$ cat src/rtl/scan_pkg.sv
// rtl/scan_pkg.sv - scan FSM state type and default VGA 640x480 timing constants
package scan_pkg;

  typedef enum logic [1:0] {
    IDLE = 2'd0,
    ARM  = 2'd1,
    RUN  = 2'd2
  } scan_state_t;

  localparam int DEF_H_ACTIVE = 640;
  localparam int DEF_H_FP     = 16;
  localparam int DEF_H_SYNC   = 96;
  localparam int DEF_H_BP     = 48;
  localparam int DEF_V_ACTIVE = 480;
  localparam int DEF_V_FP     = 10;
  localparam int DEF_V_SYNC   = 2;
  localparam int DEF_V_BP     = 33;
  localparam int DEF_PIPE_LAT = 2;

endpackage

$ cat src/rtl/scan_delay.sv
// rtl/scan_delay.sv - fixed-depth register delay line with a per-bit reset value
module scan_delay #(
  parameter int                DEPTH   = 2,
  parameter int                WIDTH   = 3,
  parameter logic [WIDTH-1:0]  RST_VAL = '0
) (
  input  logic             clk,
  input  logic             rst_l,
  input  logic [WIDTH-1:0] i_data,
  output logic [WIDTH-1:0] o_data
);

  generate
    if (DEPTH == 0) begin : g_bypass
      assign o_data = i_data;
    end else begin : g_pipe
      logic [WIDTH-1:0] r_stage [DEPTH];

      // shift the sideband one stage per clock; reset loads the idle pattern
      always_ff @(posedge clk or negedge rst_l) begin
        if (!rst_l) begin
          for (int i = 0; i < DEPTH; i++) r_stage[i] <= RST_VAL;
        end else begin
          r_stage[0] <= i_data;
          for (int i = 1; i < DEPTH; i++) r_stage[i] <= r_stage[i-1];
        end
      end

      assign o_data = r_stage[DEPTH-1];
    end
  endgenerate

endmodule

$ cat src/rtl/tilemap_scan_ctrl.sv
// rtl/tilemap_scan_ctrl.sv - raster scan controller; optional SCAN_TEST_PATTERN_EN replaces renderer colour with a pattern
module tilemap_scan_ctrl
  import scan_pkg::*;
#(
  parameter int H_ACTIVE = DEF_H_ACTIVE,
  parameter int H_FP     = DEF_H_FP,
  parameter int H_SYNC   = DEF_H_SYNC,
  parameter int H_BP     = DEF_H_BP,
  parameter int V_ACTIVE = DEF_V_ACTIVE,
  parameter int V_FP     = DEF_V_FP,
  parameter int V_SYNC   = DEF_V_SYNC,
  parameter int V_BP     = DEF_V_BP,
  parameter int PIPE_LAT = DEF_PIPE_LAT
) (
  input  logic       clk,
  input  logic       rst_l,
  input  logic       en,
  output logic [9:0] col,
  output logic [8:0] row,
  input  logic [3:0] red,
  input  logic [3:0] green,
  input  logic [3:0] blue,
  output logic [3:0] vga_r,
  output logic [3:0] vga_g,
  output logic [3:0] vga_b,
  output logic       hsync_l,
  output logic       vsync_l,
  output logic       frame_start
);

  localparam logic [9:0] H_LAST     = 10'(H_ACTIVE + H_FP + H_SYNC + H_BP - 1);
  localparam logic [9:0] V_LAST     = 10'(V_ACTIVE + V_FP + V_SYNC + V_BP - 1);
  localparam logic [9:0] H_VIS      = 10'(H_ACTIVE);
  localparam logic [9:0] V_VIS      = 10'(V_ACTIVE);
  localparam logic [9:0] H_SYNC_ON  = 10'(H_ACTIVE + H_FP);
  localparam logic [9:0] H_SYNC_OFF = 10'(H_ACTIVE + H_FP + H_SYNC);
  localparam logic [9:0] V_SYNC_ON  = 10'(V_ACTIVE + V_FP);
  localparam logic [9:0] V_SYNC_OFF = 10'(V_ACTIVE + V_FP + V_SYNC);

`ifdef SCAN_TEST_PATTERN_EN
  localparam int PIPE_W = 19;
`else
  localparam int PIPE_W = 3;
`endif
  // flags live in the low bits: {active, hsync_l, vsync_l}, idle = 0,1,1
  localparam logic [PIPE_W-1:0] PIPE_RST = PIPE_W'(3'b011);

  scan_state_t r_state;
  logic [9:0]  r_hcnt;
  logic [9:0]  r_vcnt;
  logic        r_frame_start;

  logic              w_run;
  logic              w_active;
  logic              w_hsync_l;
  logic              w_vsync_l;
  logic [PIPE_W-1:0] w_pipe_in;
  logic [PIPE_W-1:0] w_pipe_out;

  // scan FSM: IDLE waits for en, ARM launches a frame, RUN walks the raster
  always_ff @(posedge clk or negedge rst_l) begin
    if (!rst_l) begin
      r_state       <= IDLE;
      r_hcnt        <= '0;
      r_vcnt        <= '0;
      r_frame_start <= 1'b0;
    end else begin
      r_frame_start <= 1'b0;
      case (r_state)
        IDLE: begin
          r_hcnt <= '0;
          r_vcnt <= '0;
          if (en) r_state <= ARM;
        end
        ARM: begin
          r_hcnt        <= '0;
          r_vcnt        <= '0;
          r_frame_start <= 1'b1;
          r_state       <= RUN;
        end
        RUN: begin
          if (r_hcnt == H_LAST) begin
            r_hcnt <= '0;
            if (r_vcnt == V_LAST) begin
              // en is only honoured at the frame boundary
              r_vcnt <= '0;
              if (en) r_frame_start <= 1'b1;
              else    r_state       <= IDLE;
            end else begin
              r_vcnt <= r_vcnt + 10'd1;
            end
          end else begin
            r_hcnt <= r_hcnt + 10'd1;
          end
        end
        default: r_state <= IDLE;
      endcase
    end
  end

  assign w_run       = (r_state == RUN);
  assign w_active    = w_run && (r_hcnt < H_VIS) && (r_vcnt < V_VIS);
  assign w_hsync_l   = !(w_run && (r_hcnt >= H_SYNC_ON) && (r_hcnt < H_SYNC_OFF));
  assign w_vsync_l   = !(w_run && (r_vcnt >= V_SYNC_ON) && (r_vcnt < V_SYNC_OFF));
  assign col         = w_active ? r_hcnt : 10'd0;
  assign row         = w_active ? r_vcnt[8:0] : 9'd0;
  assign frame_start = r_frame_start;

`ifdef SCAN_TEST_PATTERN_EN
  logic w_unused_rgb;
  assign w_unused_rgb = ^{red, green, blue};
  assign w_pipe_in    = {col[7:0], row[7:0], w_active, w_hsync_l, w_vsync_l};
`else
  assign w_pipe_in    = {w_active, w_hsync_l, w_vsync_l};
`endif

  scan_delay #(
    .DEPTH   (PIPE_LAT),
    .WIDTH   (PIPE_W),
    .RST_VAL (PIPE_RST)
  ) u_delay (
    .clk    (clk),
    .rst_l  (rst_l),
    .i_data (w_pipe_in),
    .o_data (w_pipe_out)
  );

  // output register: sync and colour leave together, colour blanked outside active
  always_ff @(posedge clk or negedge rst_l) begin
    if (!rst_l) begin
      vga_r   <= '0;
      vga_g   <= '0;
      vga_b   <= '0;
      hsync_l <= 1'b1;
      vsync_l <= 1'b1;
    end else begin
      hsync_l <= w_pipe_out[1];
      vsync_l <= w_pipe_out[0];
      if (w_pipe_out[2]) begin
`ifdef SCAN_TEST_PATTERN_EN
        vga_r <= w_pipe_out[18:15];
        vga_g <= w_pipe_out[10:7];
        vga_b <= w_pipe_out[14:11] ^ w_pipe_out[6:3];
`else
        vga_r <= red;
        vga_g <= green;
        vga_b <= blue;
`endif
      end else begin
        vga_r <= '0;
        vga_g <= '0;
        vga_b <= '0;
      end
    end
  end

endmodule

$ cat config.mk
export PLATFORM = asap7
export DESIGN_NAME = tilemap_scan_ctrl
export DESIGN_NICKNAME = d
export VERILOG_FILES = /design/src/rtl/scan_pkg.sv /design/src/rtl/scan_delay.sv /design/src/rtl/tilemap_scan_ctrl.sv
export SDC_FILE = /design/constraint.sdc
export NUM_CORES = 1
export LEC_CHECK = 0
export BUFFER_PORTS_ARGS = -buffer_cell BUFx3_ASAP7_75t_R
export CAP_MARGIN = 40
export CELL_PAD_IN_SITES_DETAIL_PLACEMENT = 0
export CELL_PAD_IN_SITES_GLOBAL_PLACEMENT = 1
export CORE_MARGIN = 1.2
export CORE_UTILIZATION = 25
export CORNER = BC
export CTS_BUF_LIST = BUFx8_ASAP7_75t_R BUFx16f_ASAP7_75t_R
export DETAILED_ROUTE_END_ITERATION = 10
export PLACE_DENSITY_LB_ADDON = 0.1
export SYNTH_ARGS = -nofsm -noshare
export SYNTH_HDL_FRONTEND = slang
export SYNTH_HIERARCHICAL = 1
export SYNTH_MINIMUM_KEEP_SIZE = 0
export SYNTH_SLANG_ARGS = --single-unit
$ cat constraint.sdc
# times in ps, capacitances in fF
create_clock -name clk -period 560 [get_ports clk]
set_input_delay 56 -clock clk [delete_from_list [all_inputs] [get_ports clk]]
set_output_delay 56 -clock clk [all_outputs]
set_load 2 [all_outputs]
$ cat asap7_excerpts/config.mk
# Excerpt of asap7/config.mk
# A value set with ?= is a default, which the design's own settings replace.
export DONT_USE_CELLS          = *x1p*_ASAP7* *xp*_ASAP7*
export DONT_USE_CELLS          += SDF* ICG*
export IO_PLACER_H             ?= M4
export IO_PLACER_V             ?= M5
export MIN_ROUTING_LAYER       ?= M2
export MIN_CLK_ROUTING_LAYER   ?= M4
export MAX_ROUTING_LAYER       ?= M7
$ cat asap7_excerpts/tech.lef
# Excerpt of asap7/lef/asap7_tech_1x_201209.lef
LAYER M2
  TYPE ROUTING ;
  DIRECTION HORIZONTAL ;
  WIDTH 0.018 ;
  PITCH 0.045 0.036 ;
END M2
LAYER M3
  TYPE ROUTING ;
  DIRECTION VERTICAL ;
  PITCH 0.036 ;
  WIDTH 0.018 ;
END M3
LAYER M4
  TYPE ROUTING ;
  DIRECTION HORIZONTAL ;
  PITCH 0.048 ;
  WIDTH 0.024 ;
END M4
LAYER M5
  TYPE ROUTING ;
  DIRECTION VERTICAL ;
  PITCH 0.048 ;
  WIDTH 0.024 ;
END M5
LAYER M6
  TYPE ROUTING ;
  DIRECTION HORIZONTAL ;
  PITCH 0.064 ;
  WIDTH 0.032 ;
END M6
LAYER M7
  TYPE ROUTING ;
  DIRECTION VERTICAL ;
  PITCH 0.064 ;
  WIDTH 0.032 ;
  TYPE ROUTING ;
  DIRECTION VERTICAL ;
END M7
# Excerpt of asap7/lef/asap7sc7p5t_28_R_1x_220121a.lef
SITE asap7sc7p5t
  CLASS CORE ;
  SIZE 0.054 BY 0.270 ;
END asap7sc7p5t
$ cat asap7_excerpts/setRC.tcl
# Excerpt of asap7/setRC.tcl
# Resistance in kohm and capacitance in fF, per um of wire. Final timing uses extracted values instead.
set_layer_rc -layer M2 -resistance 4.62311E-02 -capacitance 1.84542E-01
set_layer_rc -layer M3 -resistance 3.63251E-02 -capacitance 1.53955E-01
set_layer_rc -layer M4 -resistance 2.03083E-02 -capacitance 1.89434E-01
set_layer_rc -layer M5 -resistance 1.93005E-02 -capacitance 1.71593E-01
set_layer_rc -layer M6 -resistance 1.18619E-02 -capacitance 1.76146E-01
set_layer_rc -layer M7 -resistance 1.25311E-02 -capacitance 1.47030E-01
set_wire_rc -signal -resistance 3.23151E-02 -capacitance 1.73323E-01
set_wire_rc -clock -resistance 5.13971E-02 -capacitance 1.44549E-01
$ cat asap7_excerpts/cells.lib
/* Excerpt of the cell library that the flow read, with its values unchanged. Cells: for some kinds
   of gate, the type with the most instances after synthesis of the first run. Some cells of the
   worst setup path after synthesis of the first run are included. Delay tables are given for some
   arcs of that path, cut to the rows and columns near its slews and loads. The other tables are
   samples, cut to their first index points. Units and nominal conditions, the same in each file,
   are given once. Everything else is left out. */
/* asap7/lib/NLDM/asap7sc7p5t_INVBUF_RVT_FF_nldm_220122.lib.gz */
library (asap7sc7p5t_INVBUF_RVT_FF_nldm_211120) {
  delay_model : table_lookup;
  capacitive_load_unit (1,ff);
  leakage_power_unit : "1pW";
  time_unit : "1ps";
  voltage_unit : "1V";
  nom_temperature : 0;
  nom_voltage : 0.77;
  operating_conditions (PVT_0P77V_0C) {
    process : 1;
    temperature : 0;
    voltage : 0.77;
  }
  lu_table_template (delay_template_7x7_x1) {
    variable_1 : input_net_transition;
    variable_2 : total_output_net_capacitance;
  }
  cell (BUFx3_ASAP7_75t_R) {
    area : 0.08748;
    pin (Y) {
      direction : output;
      function : "A";
      max_capacitance : 92.16;
      timing () {
        related_pin : "A";
        timing_sense : positive_unate;
        timing_type : combinational;
        cell_fall (delay_template_7x7_x1) {
          index_1 ("5, 10, 20");
          index_2 ("2.88, 5.76, 11.52");
          values ( \
            "13.7857, 16.5021, 21.2998", \
            "15.4008, 18.1104, 22.91", \
            "18.4813, 21.196, 26.0084" \
          );
        }
      }
    }
    pin (A) {
      direction : input;
      capacitance : 0.693513;
    }
  }
  cell (INVx1_ASAP7_75t_R) {
    area : 0.04374;
    leakage_power () {
      value : 32.6162;
    }
    pin (Y) {
      direction : output;
      function : "!A";
      max_capacitance : 46.08;
    }
    pin (A) {
      direction : input;
      capacitance : 0.683716;
    }
  }
}
/* asap7/lib/NLDM/asap7sc7p5t_SIMPLE_RVT_FF_nldm_211120.lib.gz */
library (asap7sc7p5t_SIMPLE_RVT_FF_nldm_250407) {
  lu_table_template (delay_template_7x7) {
    variable_1 : input_net_transition;
    variable_2 : total_output_net_capacitance;
  }
  cell (AND2x2_ASAP7_75t_R) {
    area : 0.08748;
    cell_leakage_power : 91.3895;
    leakage_power () {
      value : 91.3895;
    }
    pin (Y) {
      direction : output;
      function : "(A * B)";
      max_capacitance : 92.16;
    }
    pin (A) {
      direction : input;
      capacitance : 0.565527;
    }
    pin (B) {
      direction : input;
      capacitance : 0.577011;
    }
  }
  cell (AND3x1_ASAP7_75t_R) {
    area : 0.08748;
    pin (Y) {
      direction : output;
      function : "(A * B * C)";
      max_capacitance : 46.08;
      timing () {
        related_pin : "B";
        timing_sense : positive_unate;
        timing_type : combinational;
        cell_rise (delay_template_7x7) {
          index_1 ("10, 20");
          index_2 ("0.72, 1.44, 2.88");
          values ( \
            "17.7186, 20.3156, 24.7689", \
            "19.5793, 22.1907, 26.653" \
          );
        }
      }
    }
    pin (A) {
      direction : input;
      capacitance : 0.653322;
    }
    pin (B) {
      direction : input;
      capacitance : 0.612447;
    }
    pin (C) {
      direction : input;
      capacitance : 0.645417;
    }
  }
  cell (NAND2x1_ASAP7_75t_R) {
    area : 0.08748;
    pin (Y) {
      direction : output;
      function : "(!A) + (!B)";
      max_capacitance : 46.08;
      timing () {
        related_pin : "B";
        timing_sense : negative_unate;
        timing_type : combinational;
        cell_fall (delay_template_7x7) {
          index_1 ("20, 40");
          index_2 ("1.44, 2.88, 5.76, 11.52");
          values ( \
            "9.95867, 13.8238, 19.9753, 31.6101", \
            "12.2779, 17.3905, 25.3686, 37.7962" \
          );
        }
      }
    }
    pin (A) {
      direction : input;
      capacitance : 1.07898;
    }
    pin (B) {
      direction : input;
      capacitance : 1.08055;
    }
  }
  cell (NOR2x1_ASAP7_75t_R) {
    area : 0.08748;
    pin (Y) {
      direction : output;
      function : "(!A * !B)";
      max_capacitance : 46.08;
      timing () {
        related_pin : "B";
        timing_sense : negative_unate;
        timing_type : combinational;
        cell_rise (delay_template_7x7) {
          index_1 ("20, 40");
          index_2 ("1.44, 2.88, 5.76");
          values ( \
            "11.9025, 16.3684, 23.8618", \
            "15.1058, 20.9371, 30.0901" \
          );
        }
      }
    }
    pin (A) {
      direction : input;
      capacitance : 1.08944;
    }
    pin (B) {
      direction : input;
      capacitance : 1.10419;
    }
  }
}
/* asap7/lib/NLDM/asap7sc7p5t_SEQ_RVT_FF_nldm_220123.lib */
library (asap7sc7p5t_SEQ_RVT_FF_nldm_220123) {
  power_lut_template (passive_power_template_7x1) {
    variable_1 : input_transition_time;
  }
  cell (DFFASRHQNx1_ASAP7_75t_R) {
    area : 0.37908;
    leakage_power () {
      value : 190.671;
    }
    pin (QN) {
      direction : output;
      function : "IQN";
      max_capacitance : 46.08;
    }
    pin (CLK) {
      direction : input;
      capacitance : 0.503152;
      internal_power () {
        when : "(!D * !RESETN * !SETN * !QN)";
        rise_power (passive_power_template_7x1) {
          index_1 ("5, 10");
          values ( \
            "0.3345, 0.32966" \
          );
        }
      }
    }
    pin (D) {
      direction : input;
      capacitance : 0.623429;
    }
    pin (RESETN) {
      direction : input;
      capacitance : 0.802909;
    }
    pin (SETN) {
      direction : input;
      capacitance : 1.16446;
    }
    ff (IQN,IQNN) {
      clear : "!SETN";
      clocked_on : "CLK";
      next_state : "!D";
      preset : "!RESETN";
    }
  }
}
After elaboration in Yosys (flattened, before gate mapping)
Index checks and enable logic that the tools add are counted.
{"block": "word_totals", "ff_bits": 43, "input_bits": 15, "out_inout_bits": 34}
{"block": "op_classes", "n_addsub": 2, "magnitude_cmp": 6, "n_eq_ne": 8, "mux": 19, "n_reduce_logical": 13}
{"cell": "10-bit 2-to-1 mux", "count": 4}
{"cell": "10-bit one-hot mux with 2 select lines", "count": 2}
{"cell": "10-bit by 1-bit adder with 10-bit output (second input constant)", "count": 2}
{"cell": "10-bit == test (second input constant)", "count": 2}
{"cell": "10-bit < comparator (second input constant)", "count": 2}
{"cell": "10-bit by 9-bit < comparator with 1-bit output (second input constant)", "count": 2}
{"cell": "4-bit 2-to-1 mux", "count": 3}
{"cell": "10-bit greater-or-equal comparator (second input constant)", "count": 1}
{"cell": "10-bit by 9-bit greater-or-equal comparator with 1-bit output (second input constant)", "count": 1}
{"cell": "9-bit 2-to-1 mux", "count": 1}
{"cell": "2-bit 2-to-1 mux", "count": 4}
{"cell": "1-bit logical AND", "count": 6}
{"cell": "2-bit one-hot mux with 3 select lines", "count": 1}
{"cell": "2-bit by 1-bit != test with 1-bit output (second input constant)", "count": 2}
{"cell": "2-bit != test (second input constant)", "count": 2}
{"cell": "4-bit AND reduction", "count": 1}
{"cell": "1-bit 2-to-1 mux", "count": 3}
{"cell": "2-bit by 1-bit == test with 1-bit output (second input constant)", "count": 1}
{"cell": "2-bit == test (second input constant)", "count": 1}
{"cell": "1-bit logical NOT", "count": 2}
{"cell": "2-bit logical NOT", "count": 1}
{"cell": "1-bit one-hot mux with 2 select lines", "count": 1}
{"cell": "2-bit AND reduction", "count": 1}
{"cell": "2-bit nonzero test", "count": 1}
{"cell": "2-bit OR reduction", "count": 1}

Depth between registers and ports, before layout
Gate-level depths: netlist of the first run.
{"block": "logic_depth", "depth_word": 4, "depth_mapped": 8}

Cells and area by module
The synthesis of the first run kept the hierarchy.
{"mod": "tilemap_scan_ctrl", "instances": 1, "cells_per_inst": 205, "area_per_inst_um2": 28.723, "seq_area_each_um2": 14.026}
{"mod": "scan_delay", "instances": 1, "cells_per_inst": 16, "area_per_inst_um2": 2.974, "seq_area_each_um2": 2.274}

Worst setup path after synthesis of the first run
Ideal clock, no wire load.
{"block": "synth_timing", "path_type": "register -> output", "from": "register r_state[1]", "to": "output col[0]", "arrival_ps": 177.5, "setup_slack_ps": 326.5, "path_stages_with_launch": 9, "n_path_buf": 3, "cell_sequence": "DFFASRHQNx1 BUFx3 INVx2 AND2x2 AND3x1 BUFx2 NAND2x1 BUFx3 NOR2x1"}
{"block": "synth_between", "elab_chain_cells": 4}
{"element": "from (decl)", "line_no": "tilemap_scan_ctrl.sv:48", "rtl": "scan_state_t r_state;"}
{"element": "from (signal assigned)", "line_no": "tilemap_scan_ctrl.sv:63", "rtl": "r_state <= IDLE;"}
{"element": "from (signal assigned)", "line_no": "tilemap_scan_ctrl.sv:73", "rtl": "if (en) r_state <= ARM;"}
{"element": "from (signal assigned)", "line_no": "tilemap_scan_ctrl.sv:79", "rtl": "r_state <= RUN;"}
{"element": "2-bit == test", "line_no": "tilemap_scan_ctrl.sv:101", "rtl": "assign w_run = (r_state == RUN);"}
{"element": "1-bit logical AND (2 in a row)", "line_no": "tilemap_scan_ctrl.sv:102", "rtl": "assign w_active = w_run && (r_hcnt < H_VIS) && (r_vcnt < V_VIS);"}
{"element": "10-bit 2-to-1 mux", "line_no": "tilemap_scan_ctrl.sv:105", "rtl": "assign col = w_active ? r_hcnt : 10'd0;"}
{"element": "to (decl)", "line_no": "tilemap_scan_ctrl.sv:18", "rtl": "output logic [9:0] col,"}
No other way between the ends.

Final worst setup path of the first run
{"block": "layout_timing", "from": "register r_state[1]", "to": "output col[3]"}
The elaborated chain is that of the path after synthesis.

Use of the excerpt's cells after synthesis of the first run
{"cell_type": "DFFASRHQNx1", "count": 43, "area_um2": 16.300}
{"cell_type": "INVx1", "count": 29, "area_um2": 1.268}
{"cell_type": "AND2x2", "count": 20, "area_um2": 1.750}
{"cell_type": "NOR2x1", "count": 19, "area_um2": 1.662}
{"cell_type": "AND3x1", "count": 18, "area_um2": 1.575}
{"cell_type": "NAND2x1", "count": 7, "area_um2": 0.612}
{"cell_type": "BUFx3", "count": 3, "area_um2": 0.262}
{"cell_type": "other types (22)", "count": 82, "area_um2": 8.267}
{"cell_type": "all cells", "count": 221, "area_um2": 31.697}

Cell delays on the worst setup path before layout of the first run
Ideal clock, no wire load.
{"block": "synth_launch", "path_type": "register -> output", "launch_clock_arrival_ps": 0.0}
{"cell_type": "DFFASRHQNx1", "pins": "CLK to QN", "edge_in_out": "rise to fall", "in_slew_ps": 0.0, "fanout": 1, "load_fF": 0.69, "cell_delay_ps": 34.8}
{"cell_type": "BUFx3", "pins": "A to Y", "edge_in_out": "fall to fall", "in_slew_ps": 14.2, "fanout": 8, "load_fF": 5.95, "cell_delay_ps": 19.6}
{"cell_type": "INVx2", "pins": "A to Y", "edge_in_out": "fall to rise", "in_slew_ps": 13.2, "fanout": 10, "load_fF": 6.21, "cell_delay_ps": 14.0}
{"cell_type": "AND2x2", "pins": "A to Y", "edge_in_out": "rise to rise", "in_slew_ps": 20.8, "fanout": 3, "load_fF": 1.75, "cell_delay_ps": 18.0}
{"cell_type": "AND3x1", "pins": "B to Y", "edge_in_out": "rise to rise", "in_slew_ps": 10.2, "fanout": 1, "load_fF": 0.58, "cell_delay_ps": 17.2}
{"cell_type": "BUFx2", "pins": "A to Y", "edge_in_out": "rise to rise", "in_slew_ps": 8.7, "fanout": 9, "load_fF": 6.24, "cell_delay_ps": 21.0}
{"cell_type": "NAND2x1", "pins": "B to Y", "edge_in_out": "rise to fall", "in_slew_ps": 21.4, "fanout": 3, "load_fF": 2.90, "cell_delay_ps": 14.1}
{"cell_type": "BUFx3", "pins": "A to Y", "edge_in_out": "fall to fall", "in_slew_ps": 18.7, "fanout": 10, "load_fF": 10.60, "cell_delay_ps": 24.8}
{"cell_type": "NOR2x1", "pins": "B to Y", "edge_in_out": "fall to rise", "in_slew_ps": 20.6, "fanout": 1, "load_fF": 2.00, "cell_delay_ps": 13.8}
{"block": "synth_capture", "arrival_ps": 177.5, "required_time_ps": 504.0, "setup_slack_ps": 326.5}

==> load_flow_metrics.sql, run 1 <==
INSERT INTO impl_metrics (metric_group, metric, value, unit) VALUES
('global_route', 'grt-ovfl-total', '0', ''),
('synth', 'syn_area', '31.70', 'um^2'),
('clock_network', 'postCtsSetupBuffers', '0', ''),
('critical_path', 'critical_path.cell_chain', 'INVx2 -> AND2x2 -> AND3x1 -> NAND2x1 -> NOR2x1 -> BUFx3', ''),
('synth', 'synth_largest_type_area_fraction', '0.5143', ''),
('critical_path', 'cp-startpoint', 'r_state[1]', ''),
('critical_path', 'critical_path_required', '504', 'ps'),
('synth', 'synthArstFlopShare', '1.000', ''),
('critical_path', 'timing.critical_path.fanout_max', '19', ''),
('sta', 'fin_setup_tns', '0', 'ps'),
('sta', 'grt_setup_unrepaired', 'false', ''),
('floorplan', 'floorplan.rows', '41', ''),
('critical_path', 'timing.critical_path.slowest_cell_delay', '61', 'ps'),
('pwr', 'cellPowerDensity', '7945', 'mW/mm^2'),
('floorplan', 'die_h', '13.66', 'um'),
('synth', 'yosys_warnings', '33', ''),
('clock_network', 'clk_pin_slew_worst_paths', '13', 'ps'),
('synth', 'post_synth_inst_count', '221', ''),
('detailed_routing', 'via_count_of_the_routed_design', '2150', ''),
('place', 'place.gp.congestion', '0.5346', ''),
('pwr', 'vdd_ir_drop_max', '0.003187', 'V'),
('detailed_routing', 'wl', '672', 'um'),
('finish', 'multiInputGateArea', '12.19', 'um^2'),
('sta', 'slew_viol_final', '0', ''),
('synth', 'list_of_most_frequent_post_synthesis_cells', '43 x DFFASRHQNx1, 29 x INVx1, 20 x AND2x2, 19 x NOR2x1, 18 x AND3x1', ''),
('critical_path', 'worstPathArrival', '287', 'ps'),
('synth', 'synth_seq_area_share', '0.5143', ''),
('hold_path', 'hp-start', 'green[1]', ''),
('hold_path', 'hold_depth', '2', ''),
('critical_path', 'start_kind', 'register', ''),
('finish', 'ff_latch_area', '16.30', 'um^2'),
('sta', 'final.period_utilization', '0.6121', ''),
('synth', 'yosys.cell_count.top_type', 'DFFASRHQNx1', ''),
('critical_path', 'cp-end-kind', 'primary output', ''),
('finish', 'fill_cells', '632', ''),
('sta', 'final.setup_skew', '2.076', 'ps'),
('detailed_routing', 'drc_violation_count_after_routing', '0', ''),
('detailed_routing', 'detailed_route_iter0_violations', '64', ''),
('critical_path', 'critPathBufInv', '2', ''),
('global_route', 'grt_usage', '0.04607', ''),
('critical_path', 'instance_count_on_the_critical_path', '6', ''),
('floorplan', 'initial_utilization', '0.2562', ''),
('sta', 'post_route_worst_hold_slack', '27.98', 'ps'),
('finish', 'design_area', '39.79', 'um^2'),
('detailed_routing', 'final_antenna_net_count', '0', ''),
('clock_network', 'clkLatencyLatePin', '37', 'ps'),
('finish', 'fraction_of_layout_instances_using_a_drive_strength_above_1', '0.3564', ''),
('sta', 'max_slew.worst_pin.slew', '111.7', 'ps'),
('place', 'postPlaceCellArea', '38.72', 'um^2'),
('pwr', 'p_leak', '19.64', 'nW'),
('floorplan', 'io-pin-count', '49', ''),
('sta', 'slew_headroom', '0.6509', ''),
('sta', 'hold_viol_final', '0', ''),
('floorplan', 'die_w', '13.66', 'um'),
('outcome', 'status', 'finished clean', ''),
('critical_path', 'regToRegStartpoint', 'r_state[1]', ''),
('place', 'place.port_buffers', '48', ''),
('synth', 'top_reg_cell_synth', 'DFFASRHQNx1', ''),
('detailed_routing', 'drt-pass1-iter-count', '3', ''),
('finish', 'layout_area_growth_over_synthesis', '25.53', '%'),
('global_route', 'pin_count_of_the_biggest_net_entering_global_routing', '44', ''),
('finish', 'finalNetCount', '317', ''),
('synth', 'netlist-cell-type-count', '29', ''),
('finish', 'diodes', '0', ''),
('sta', 'setup_violations', '0', ''),
('global_route', 'grt_first_pass_wirelength', '1060', 'um'),
('sta', 'fmax', '2917', 'MHz'),
('global_route', 'grt_pass1_vias', '2108', ''),
('clock_network', 'clock_sinks', '43', ''),
('finish', 'post-route-util', '0.3216', ''),
('flow_run', 'cap_violations', '0', '');
## per-stage QoR
step / instances / setup slack, ps / power (W)
floorplan: 262 / 326.5 / 0.0002147
global placement: 377 / 259.6 / 0.0002359
detailed placement: 377 / 254.1 / 0.0002367
CTS: 385 / 212.4 / 0.0003218
global route: 385 / 199.0 / 0.0003310
finish: 385 / 217.2 / 0.0003161
## sequential cells by signal, indices dropped and copies added (netlist names)
register                flops
u_delay/o_data              3
r_hcnt                     10
vsync_l                     1
u_delay/g_pipe.r_stage      3
r_state                     2
vga_b                       4
vga_g                       4
r_vcnt                     10
vga_r                       4
frame_start                 1
hsync_l                     1
## power by group
part	switching [W]	total, W	internal (W)
sequential	0.0000146	0.000122	0.000107
combinational	0.0000647	0.000110	0.0000455
clock	0.0000415	0.0000841	0.0000426
total	0.000121	0.000316	0.000195
## placed cells by master, fill, tap and decap left out
master | synthesis | routed
BUFx3 | 3 | 48
DFFASRHQNx1 | 43 | 43
TIEHIx1 | 2 | 43
INVx1 | 29 | 30
AND2x2 | 20 | 20
NOR2x1 | 19 | 19
AND3x1 | 18 | 18
OR4x1 | 7 | 7
AO21x1 | 7 | 7
NAND2x1 | 7 | 7
OAI21x1 | 7 | 7
OR2x2 | 6 | 6
OA21x2 | 6 | 6
INVx3 | 6 | 6
OR3x1 | 5 | 5
BUFx8 | 0 | 5
XOR2x2 | 4 | 4
OA211x2 | 4 | 4
OR5x1 | 3 | 3
AND4x1 | 3 | 3
INVx2 | 1 | 2
AND5x1 | 2 | 2
OR4x2 | 2 | 2
OR5x2 | 1 | 1
OR3x2 | 1 | 1
AOI21x1 | 1 | 1
OR3x4 | 1 | 1
XNOR2x2 | 1 | 1
INVx4 | 0 | 1
## routing by layer
layer,vias to the layer above,global-route usage,wire (um)
M7,-,0,0
M6,0,0,0
M5,0,0.01590,32
M4,38,0.01537,31
M3,75,0.09021,321
M2,1213,0.1045,287
M1,824,-,-
## worst register-to-register path, stage delays in order (launching register included)
cell and delay, ps:
DFFASRHQNx1 62, INVx2 38, AND2x2 24, AND3x1 37
NAND2x1 50, INVx1 17
## layout make-up
type                       count  area share
clock inverter                 3    0.004764
inverter                      36     0.04434
sequential                    43      0.4097
tap                           82     0.06010
clock buffer                   5     0.02199
tie                           43     0.04727
multi-input combinational    125      0.3063
timing repair buffer          48      0.1055
## cells by family (layout without fill, tap and decap cells)
group | count (synthesis) | count (layout) | synth area share
flip-flops | 43 | 43 | 0.5143
buffers and inverters | 51 | 92 | 0.09844
XOR/XNOR | 5 | 5 | 0.02530
other | 2 | 43 | 0.002760
AND/OR/NAND/NOR | 95 | 95 | 0.2764
AO/OA/AOI/OAI | 25 | 25 | 0.08280
## path summary, 6_finish.rpt
check,slack [ps],endpoint
min in group asynchronous,30,vga_g[3]
hold reg to reg,34,u_delay/o_data[0]
setup reg to reg,320,u_delay/g_pipe.r_stage[5]
max in group asynchronous,476,u_delay/g_pipe.r_stage[3]
hold / removal,28,vga_g[1]
setup / recovery,217,col[3]
No activity file was read; power rests on OpenSTA's default activity.
==> run 2: changes to the inputs <==
==> constraint.sdc (replaced) <==
# times in ps, capacitances in fF
create_clock -name clk -period 300 [get_ports clk]
set_input_delay 30 -clock clk [delete_from_list [all_inputs] [get_ports clk]]
set_output_delay 30 -clock clk [all_outputs]
set_load 2 [all_outputs]
==> run 2 against run 1 <==
Compared with the run above:
- power grew 93%
- critical path type unchanged
- via count shrank 0.19%
- design area grew 0.92%
- first-iteration DRC count shrank 27%
- sequential power grew 86%
- clock-buffer cell count grew 1
- setup slack lost 200 ps
- combinational power grew 92%
==> load_flow_metrics.sql, run 2 (synthesized netlist as in run 1, its figures left out) <==
INSERT INTO impl_metrics (metric_group, metric, value, unit) VALUES
('detailed_routing', 'maxUsedRoutingLayer', 'M5', ''),
('finish', 'diodes', '0', ''),
('pwr', 'sw_frac', '0.3728', ''),
('sta', 'final.period_utilization', '0.9347', ''),
('critical_path', 'critical_path_required', '270', 'ps'),
('critical_path', 'cpMaxStageDelayCell', 'DFFASRHQNx1', ''),
('detailed_routing', 'm2Wirelength', '272', 'um'),
('detailed_routing', 'drc_violation_count_after_routing', '0', ''),
('floorplan', 'die_h', '13.66', 'um'),
('finish', 'finalNetCount', '320', ''),
('critical_path', 'start_kind', 'register', ''),
('sta', 'grt_setup_unrepaired', 'false', ''),
('finish', 'layout_area_growth_over_synthesis', '26.68', '%'),
('detailed_routing', 'drt-pass1-iter-count', '2', ''),
('critical_path', 'cp-end-kind', 'primary output', ''),
('sta', 'setup_violations', '0', ''),
('sta', 'hold_viol_final', '0', ''),
('flow_run', 'cap_violations', '0', ''),
('pwr', 'power.net_switching', '0.0002269', 'W'),
('critical_path', 'timing.critical_path.slowest_cell_delay', '61', 'ps'),
('pwr', 'seq_power_share', '0.373', ''),
('place', 'place.gp.congestion', '0.5197', ''),
('clock_network', 'count_of_h_tree_levels_built_during_cts', '2', ''),
('clock_network', 'clockRootBuffer', 'BUFx8', ''),
('floorplan', 'io-pin-count', '49', ''),
('sta', 'post_route_worst_hold_slack', '1.946', 'ps'),
('sta', 'max_slew.worst_pin.slew', '108.9', 'ps'),
('clock_network', 'numCtsBuffers', '5', ''),
('pwr', 'p_leak', '20.02', 'nW'),
('floorplan', 'design.die.area', '186.6', 'um^2'),
('clock_network', 'cts-hold-fix-buffers', '0', ''),
('global_route', 'grt-ovfl-total', '0', ''),
('finish', 'biggestRegsByFlops', 'r_hcnt (10), r_vcnt (10)', ''),
('pwr', 'cellPowerDensity', '15160', 'mW/mm^2'),
('floorplan', 'floorplan.rows', '41', ''),
('clock_network', 'post_cts_gate_resize_count', '0', ''),
('floorplan', 'initial_utilization', '0.2562', ''),
('clock_network', 'clkLatencyLatePin', '38', 'ps'),
('critical_path', 'critPathBufInv', '2', ''),
('detailed_routing', 'drt-vias-per-instance', '5.531', ''),
('sta', 'slew_headroom', '0.6598', ''),
('floorplan', 'core', '123.7', 'um^2'),
('detailed_routing', 'final_antenna_net_count', '0', ''),
('pwr', 'report.power.total', '0.0006086', 'W'),
('place', 'postPlaceCellArea', '38.90', 'um^2'),
('sta', 'fin_setup_tns', '0', 'ps'),
('finish', 'post-route-util', '0.3245', ''),
('clock_network', 'clk_pin_slew_worst_paths', '13', 'ps'),
('clock_network', 'tritoncts', 'built', ''),
('outcome', 'status', 'finished clean', ''),
('hold_path', 'timing.hold.worst.class', 'input port to register', ''),
('clock_network', 'clock_tree.buffer_depth', '2', ''),
('clock_network', 'postCtsSetupBuffers', '0', ''),
('sta', 'slew_viol_final', '0', ''),
('critical_path', 'path_class', 'register to primary output', ''),
('pwr', 'power_frac_comb', '0.347', ''),
('sta', 'post-route-min-period', '280.4', 'ps'),
('global_route', 'grt_pass1_vias', '2057', ''),
('pwr', 'clock_power_share', '0.280', ''),
('detailed_routing', 'wl', '672', 'um'),
('critical_path', 'critical_path.cell_chain', 'INVx2 -> AND2x2 -> AND3x1 -> NAND2x1 -> NOR2x1 -> BUFx3', ''),
('critical_path', 'worstPathArrival', '250', 'ps'),
('global_route', 'grt_usage', '0.04660', ''),
('finish', 'final_cell_mix', '50 x BUFx3, 43 x DFFASRHQNx1, 43 x TIEHIx1', ''),
('place', 'place.port_buffers', '48', ''),
('detailed_routing', 'sum_of_m4_wire_segment_lengths_after_detailed_routing', '52', 'um'),
('floorplan', 'die_w', '13.66', 'um'),
('finish', 'fraction_of_layout_instances_using_a_drive_strength_above_1', '0.3660', ''),
('sta', 'fmax', '3566', 'MHz'),
('global_route', 'pin_count_of_the_biggest_net_entering_global_routing', '44', ''),
('detailed_routing', 'detailed_route_iter0_violations', '47', ''),
('pwr', 'vdd_ir_drop_max', '0.006529', 'V'),
('pwr', 'p_int', '0.0003816', 'W'),
('global_route', 'grt_first_pass_wirelength', '1040', 'um'),
('place', 'detailed_place_hpwl', '485.7', 'um'),
('sta', 'final.setup_skew', '2.121', 'ps'),
('finish', 'design_area', '40.15', 'um^2'),
('critical_path', 'cp_top_family', 'simple AND/OR/NAND/NOR gates', ''),
('detailed_routing', 'wl_per_cell', '1.732', 'um'),
('detailed_routing', 'detailroute.wirelength.m3', '314', 'um'),
('detailed_routing', 'via_count_of_the_routed_design', '2146', ''),
('clock_network', 'clock_sinks', '43', ''),
('critical_path', 'timing.critical_path.fanout_max', '12', ''),
('finish', 'layout.cells.most_common', 'BUFx3', ''),
('finish', 'fill_cells', '639', '');
run 2: changes by cell type in the layout (fill, tap and decap cells not counted), sizes merged:
cell	delta
BUF	+4
INV	-1
run 2: layout make-up:
type | count | area, um^2 | area share
repair buffers | 51 | 4.447 | 0.1107
clock buffers | 6 | 1.050 | 0.02614
multi-input cells | 125 | 12.19 | 0.3036
clock inverters | 2 | 0.1312 | 0.003268
flip-flops and latches | 43 | 16.30 | 0.4060
well taps | 82 | 2.391 | 0.05955
tie cells | 43 | 1.881 | 0.04684
inverters | 36 | 1.764 | 0.04394
run 2: per-stage QoR:
step | setup WS, ps | std cells
after floorplan | 92.55 | 262
after global placement | 62.78 | 379
after detailed placement | 57.05 | 379
after CTS | 15.48 | 387
after global routing | 5.296 | 388
final | 19.58 | 388
run 2: worst register-to-register path: stages (launching register included):
cell         delay (ps)
DFFASRHQNx1          54
OR4x2                43
OR2x2                29
OA21x2               34
OR4x1                34
OAI21x1               7
run 2: worst paths after layout:
| kind | startpoint | to | slack (ps) | depth (start not counted) |
|---|---|---|---|---|
| worst max-delay path | r_state[1] | col[3] | 20 | 6 |
| worst min-delay path | red[3] | vga_r[3] | 2 | 2 |
| worst max register to register | r_hcnt[0] | r_vcnt[3] | 85 | 5 |
| worst min register to register | u_delay/o_data[1] | hsync_l | 35 | 1 |
| max in group asynchronous | rst_l | u_delay/g_pipe.r_stage[4] | 244 | 1 |
| min in group asynchronous | rst_l | vga_g[3] | 3 | 1 |
run 2: layer usage:
metal  global-route usage  vias up
M7                      0        -
M6                      0        0
M5                0.01747        0
M4                0.02447       39
M3                0.08871       92
M2                0.09922     1185
M1                      -      830
run 2: power groups by stage:
stage / clock (W) / combinational (W) / sequential, W
floorplan: 0 / 0.000178 / 0.000223
global placement: 0 / 0.000215 / 0.000231
detailed placement: 0 / 0.000216 / 0.000231
CTS: 0.000176 / 0.000216 / 0.000227
global route: 0.000183 / 0.000224 / 0.000229
finish: 0.000170 / 0.000211 / 0.000227
==> run 3: changes to the inputs <==
--- a/config.mk
+++ b/config.mk
@@ -5,6 +5,7 @@
 export SDC_FILE = /design/constraint.sdc
 export NUM_CORES = 1
 export LEC_CHECK = 0
+export ABC_AREA = 1
 export BUFFER_PORTS_ARGS = -buffer_cell BUFx3_ASAP7_75t_R
 export CAP_MARGIN = 40
 export CELL_PAD_IN_SITES_DETAIL_PLACEMENT = 0
==> run 3 against run 2 <==
Compared with the run above:
- clock power is essentially flat
- sequential cell count unchanged
- critical path depth rose by 1
- fmax is 8.8% higher
- clock skew is 0.49 ps higher
- first-iteration DRC count fell by 30%
- critical path type unchanged
- largest cell class unchanged
- largest power group is now the clock network
==> load_flow_metrics.sql, run 3 <==
INSERT INTO impl_metrics (metric_group, metric, value, unit) VALUES
('floorplan', 'die_w', '14.39', 'um'),
('detailed_routing', 'via_count_of_the_routed_design', '2250', ''),
('finish', 'diodes', '0', ''),
('finish', 'fin_cells', '435', ''),
('synth', 'avgSynthCellArea', '0.1422', 'um^2'),
('finish', 'biggestRegsByFlops', 'r_hcnt (10), r_vcnt (10)', ''),
('global_route', 'grt_pass1_vias', '2153', ''),
('finish', 'layout.cells.most_common', 'BUFx3', ''),
('sta', 'fmax', '3880', 'MHz'),
('synth', 'synth_largest_type_area_fraction', '0.4532', ''),
('place', 'pre_cts_ws', '82.05', 'ps'),
('critical_path', 'critical_path_required', '270', 'ps'),
('critical_path', 'instance_count_on_the_critical_path', '7', ''),
('critical_path', 'cp-startpoint', 'r_vcnt[5]', ''),
('critical_path', 'timing.critical_path.fanout_max', '12', ''),
('critical_path', 'cpMaxStageDelayCell', 'DFFASRHQNx1', ''),
('clock_network', 'clkLatencyLatePin', '39', 'ps'),
('synth', 'top_reg_cell_synth', 'DFFASRHQNx1', ''),
('floorplan', 'floorplan.rows', '43', ''),
('place', 'place.detailed.instances', '416', ''),
('clock_network', 'count_of_h_tree_levels_built_during_cts', '2', ''),
('detailed_routing', 'wl_per_cell', '1.605', 'um'),
('sta', 'grt_setup_unrepaired', 'false', ''),
('detailed_routing', 'drt-vias-per-instance', '5.172', ''),
('finish', 'final_cell_mix', '52 x BUFx3, 43 x DFFASRHQNx1, 43 x TIEHIx1', ''),
('detailed_routing', 'detailed_route_iter0_violations', '33', ''),
('clock_network', 'clock_tree.buffer_depth', '2', ''),
('detailed_routing', 'drc_violation_count_after_routing', '0', ''),
('sta', 'final.period_utilization', '0.8590', ''),
('synth', 'post_synth_inst_count', '253', ''),
('synth', 'netlist-cell-type-count', '35', ''),
('clock_network', 'clk_pin_slew_worst_paths', '13', 'ps'),
('finish', 'fraction_of_layout_instances_using_a_drive_strength_above_1', '0.3295', ''),
('critical_path', 'path_class', 'register to primary output', ''),
('clock_network', 'post_cts_gate_resize_count', '0', ''),
('sta', 'setup_violations', '0', ''),
('critical_path', 'cp_top_family', 'buffers and inverters', ''),
('flow_run', 'cap_violations', '0', ''),
('place', 'place.gp.congestion', '0.5162', ''),
('finish', 'finalNetCount', '363', ''),
('synth', 'synth_top_cell_by_area', 'DFFASRHQNx1', ''),
('sta', 'post-route-min-period', '257.7', 'ps'),
('synth', 'syn_area', '35.97', 'um^2'),
('global_route', 'grt_usage', '0.04310', ''),
('critical_path', 'worstPathArrival', '228', 'ps'),
('hold_path', 'timing.hold.worst.class', 'input port to register', ''),
('sta', 'slew_viol_final', '0', ''),
('hold_path', 'hold_depth', '2', ''),
('clock_network', 'tritoncts', 'built', ''),
('clock_network', 'numCtsBuffers', '5', ''),
('clock_network', 'clockRootBuffer', 'BUFx8', ''),
('critical_path', 'critPathCapture', 'col[4]', ''),
('sta', 'fin_ws', '42.29', 'ps'),
('synth', 'ys_ff_latch', '43', ''),
('synth', 'yosys_warnings', '33', ''),
('critical_path', 'cp-end-kind', 'primary output', ''),
('sta', 'final.setup_skew', '2.608', 'ps'),
('global_route', 'grt_first_pass_wirelength', '1116', 'um'),
('sta', 'slew_headroom', '0.6621', ''),
('detailed_routing', 'drt-pass1-iter-count', '2', ''),
('critical_path', 'timing.critical_path.slowest_cell_delay', '58', 'ps'),
('sta', 'hold_viol_final', '0', ''),
('pwr', 'cellPowerDensity', '7778', 'mW/mm^2'),
('global_route', 'pin_count_of_the_biggest_net_entering_global_routing', '44', ''),
('global_route', 'grt-ovfl-total', '0', ''),
('critical_path', 'worst_r2r_endpoint', 'r_vcnt[4]', ''),
('outcome', 'status', 'finished clean', ''),
('place', 'place.port_buffers', '48', ''),
('pwr', 'p_leak', '24.60', 'nW'),
('sta', 'fin_setup_tns', '0', 'ps'),
('floorplan', 'die_h', '14.39', 'um'),
('floorplan', 'initial_utilization', '0.2596', ''),
('detailed_routing', 'wl', '698', 'um'),
('floorplan', 'io-pin-count', '49', ''),
('sta', 'max_slew.worst_pin.slew', '108.1', 'ps'),
('place', 'detailed_place_hpwl', '519.4', 'um'),
('critical_path', 'critical_path.cell_chain', 'INVx1 -> AND3x1 -> INVx1 -> NAND2x1 -> BUFx3 -> NOR2x1 -> BUFx3', ''),
('detailed_routing', 'final_antenna_net_count', '0', ''),
('clock_network', 'clock_sinks', '43', ''),
('synth', 'synth_seq_area_share', '0.4532', ''),
('critical_path', 'timing.reg2reg.worst_path_depth', '6', ''),
('finish', 'layout_area_growth_over_synthesis', '25.66', '%'),
('floorplan', 'design.die.area', '207.2', 'um^2'),
('critical_path', 'reg2reg_slack', '85', 'ps'),
('pwr', 'vdd_ir_drop_max', '0.002776', 'V'),
('synth', 'list_of_most_frequent_post_synthesis_cells', '43 x DFFASRHQNx1, 35 x NOR2x1, 34 x INVx1, 25 x NAND2x1, 18 x AND2x2', ''),
('critical_path', 'regToRegStartpoint', 'r_hcnt[0]', ''),
('floorplan', 'core', '138.6', 'um^2'),
('synth', 'post_synth_main_area_contributors', 'DFFASRHQNx1 45%, NOR2x1 8.5%, NAND2x1 6.1%', ''),
('critical_path', 'start_kind', 'register', ''),
('synth', 'synthArstFlopShare', '1.000', ''),
('synth', 'yosys.cell_count.top_type', 'DFFASRHQNx1', ''),
('critical_path', 'critPathBufInv', '4', '');
run 3: metal layers:
metal  track usage  routed length (um)
M7               0                   0
M5         0.01574                  29
M3         0.08079                 323
M4         0.01754                  33
M2         0.09762                 312
M6               0                   0
run 3: where the power goes:
group	internal, W	total (W)	switching (W)	leakage, nW
sequential	0.000154	0.000155	0.000000899	4.90
clock	0.0000824	0.000167	0.0000844	0.973
combinational	0.0000140	0.0000298	0.0000158	18.7
total	0.000250	0.000352	0.000101	24.6
run 3: final cells by class:
| cell class | count | area [um^2] |
|---|---|---|
| well taps | 86 | 2.508 |
| inverters | 43 | 2.129 |
| flip-flops and latches | 43 | 16.30 |
| clock buffers | 5 | 0.8748 |
| repair buffers | 63 | 5.351 |
| fillers | 670 | 93.36 |
| multi-input cells | 149 | 15.88 |
| tie cells | 43 | 1.881 |
| clock inverters | 3 | 0.2770 |
run 3: how the worst min path moves through the flow:
stage / slack, ps / to / from
after global placement: 34 / u_delay/o_data[2] / u_delay/g_pipe.r_stage[5]
after CTS: 0.02 / vga_b[0] / blue[0]
after floorplan: 4 / hsync_l / rst_l
final: 2 / vga_r[2] / red[2]
after global routing: 0.08 / vga_r[2] / red[2]
after detailed placement: 34 / u_delay/o_data[2] / u_delay/g_pipe.r_stage[5]
run 3: per-stage QoR:
step / instance area (um^2) / total power (W) / hold WS (ps) / util
after global routing: 45.20 / 0.0003673 / 0.07858 / 0.3262
after floorplan: 37.76 / 0.0001698 / 4.208 / -
after global placement: 43.24 / 0.0001853 / 34.37 / 0.3121
final: 45.20 / 0.0003516 / 1.828 / 0.3262
after detailed placement: 43.24 / 0.0001854 / 34.41 / 0.3121
after CTS: 44.76 / 0.0003565 / 0.02241 / 0.3231
run 3: what timing repair did:
action,4_1_cts,5_1_grt
hold buffers,5,6
endpoints found under the hold margin,5,6
setup buffers,0,0
endpoints found under the setup margin,0,0
run 3: cell families (layout without fill, tap and decap cells):
kind of cell,after synthesis,count (layout),share of synthesized area
AOI/OAI and AO/OA,28,28,0.09080
xor gates and xnor gates,6,6,0.02675
buffers and inverters,59,114,0.1030
DFF,43,43,0.4532
other,2,43,0.002432
and+or+nand+nor,115,115,0.3239
run 3: worst register-to-register path, stage by stage (launching register included):
cell and delay (ps):
DFFASRHQNx1 63, NOR2x2 20, NAND2x2 20, NOR3x2 23, NOR2x2 37, INVx1 25, OAI21x1 12
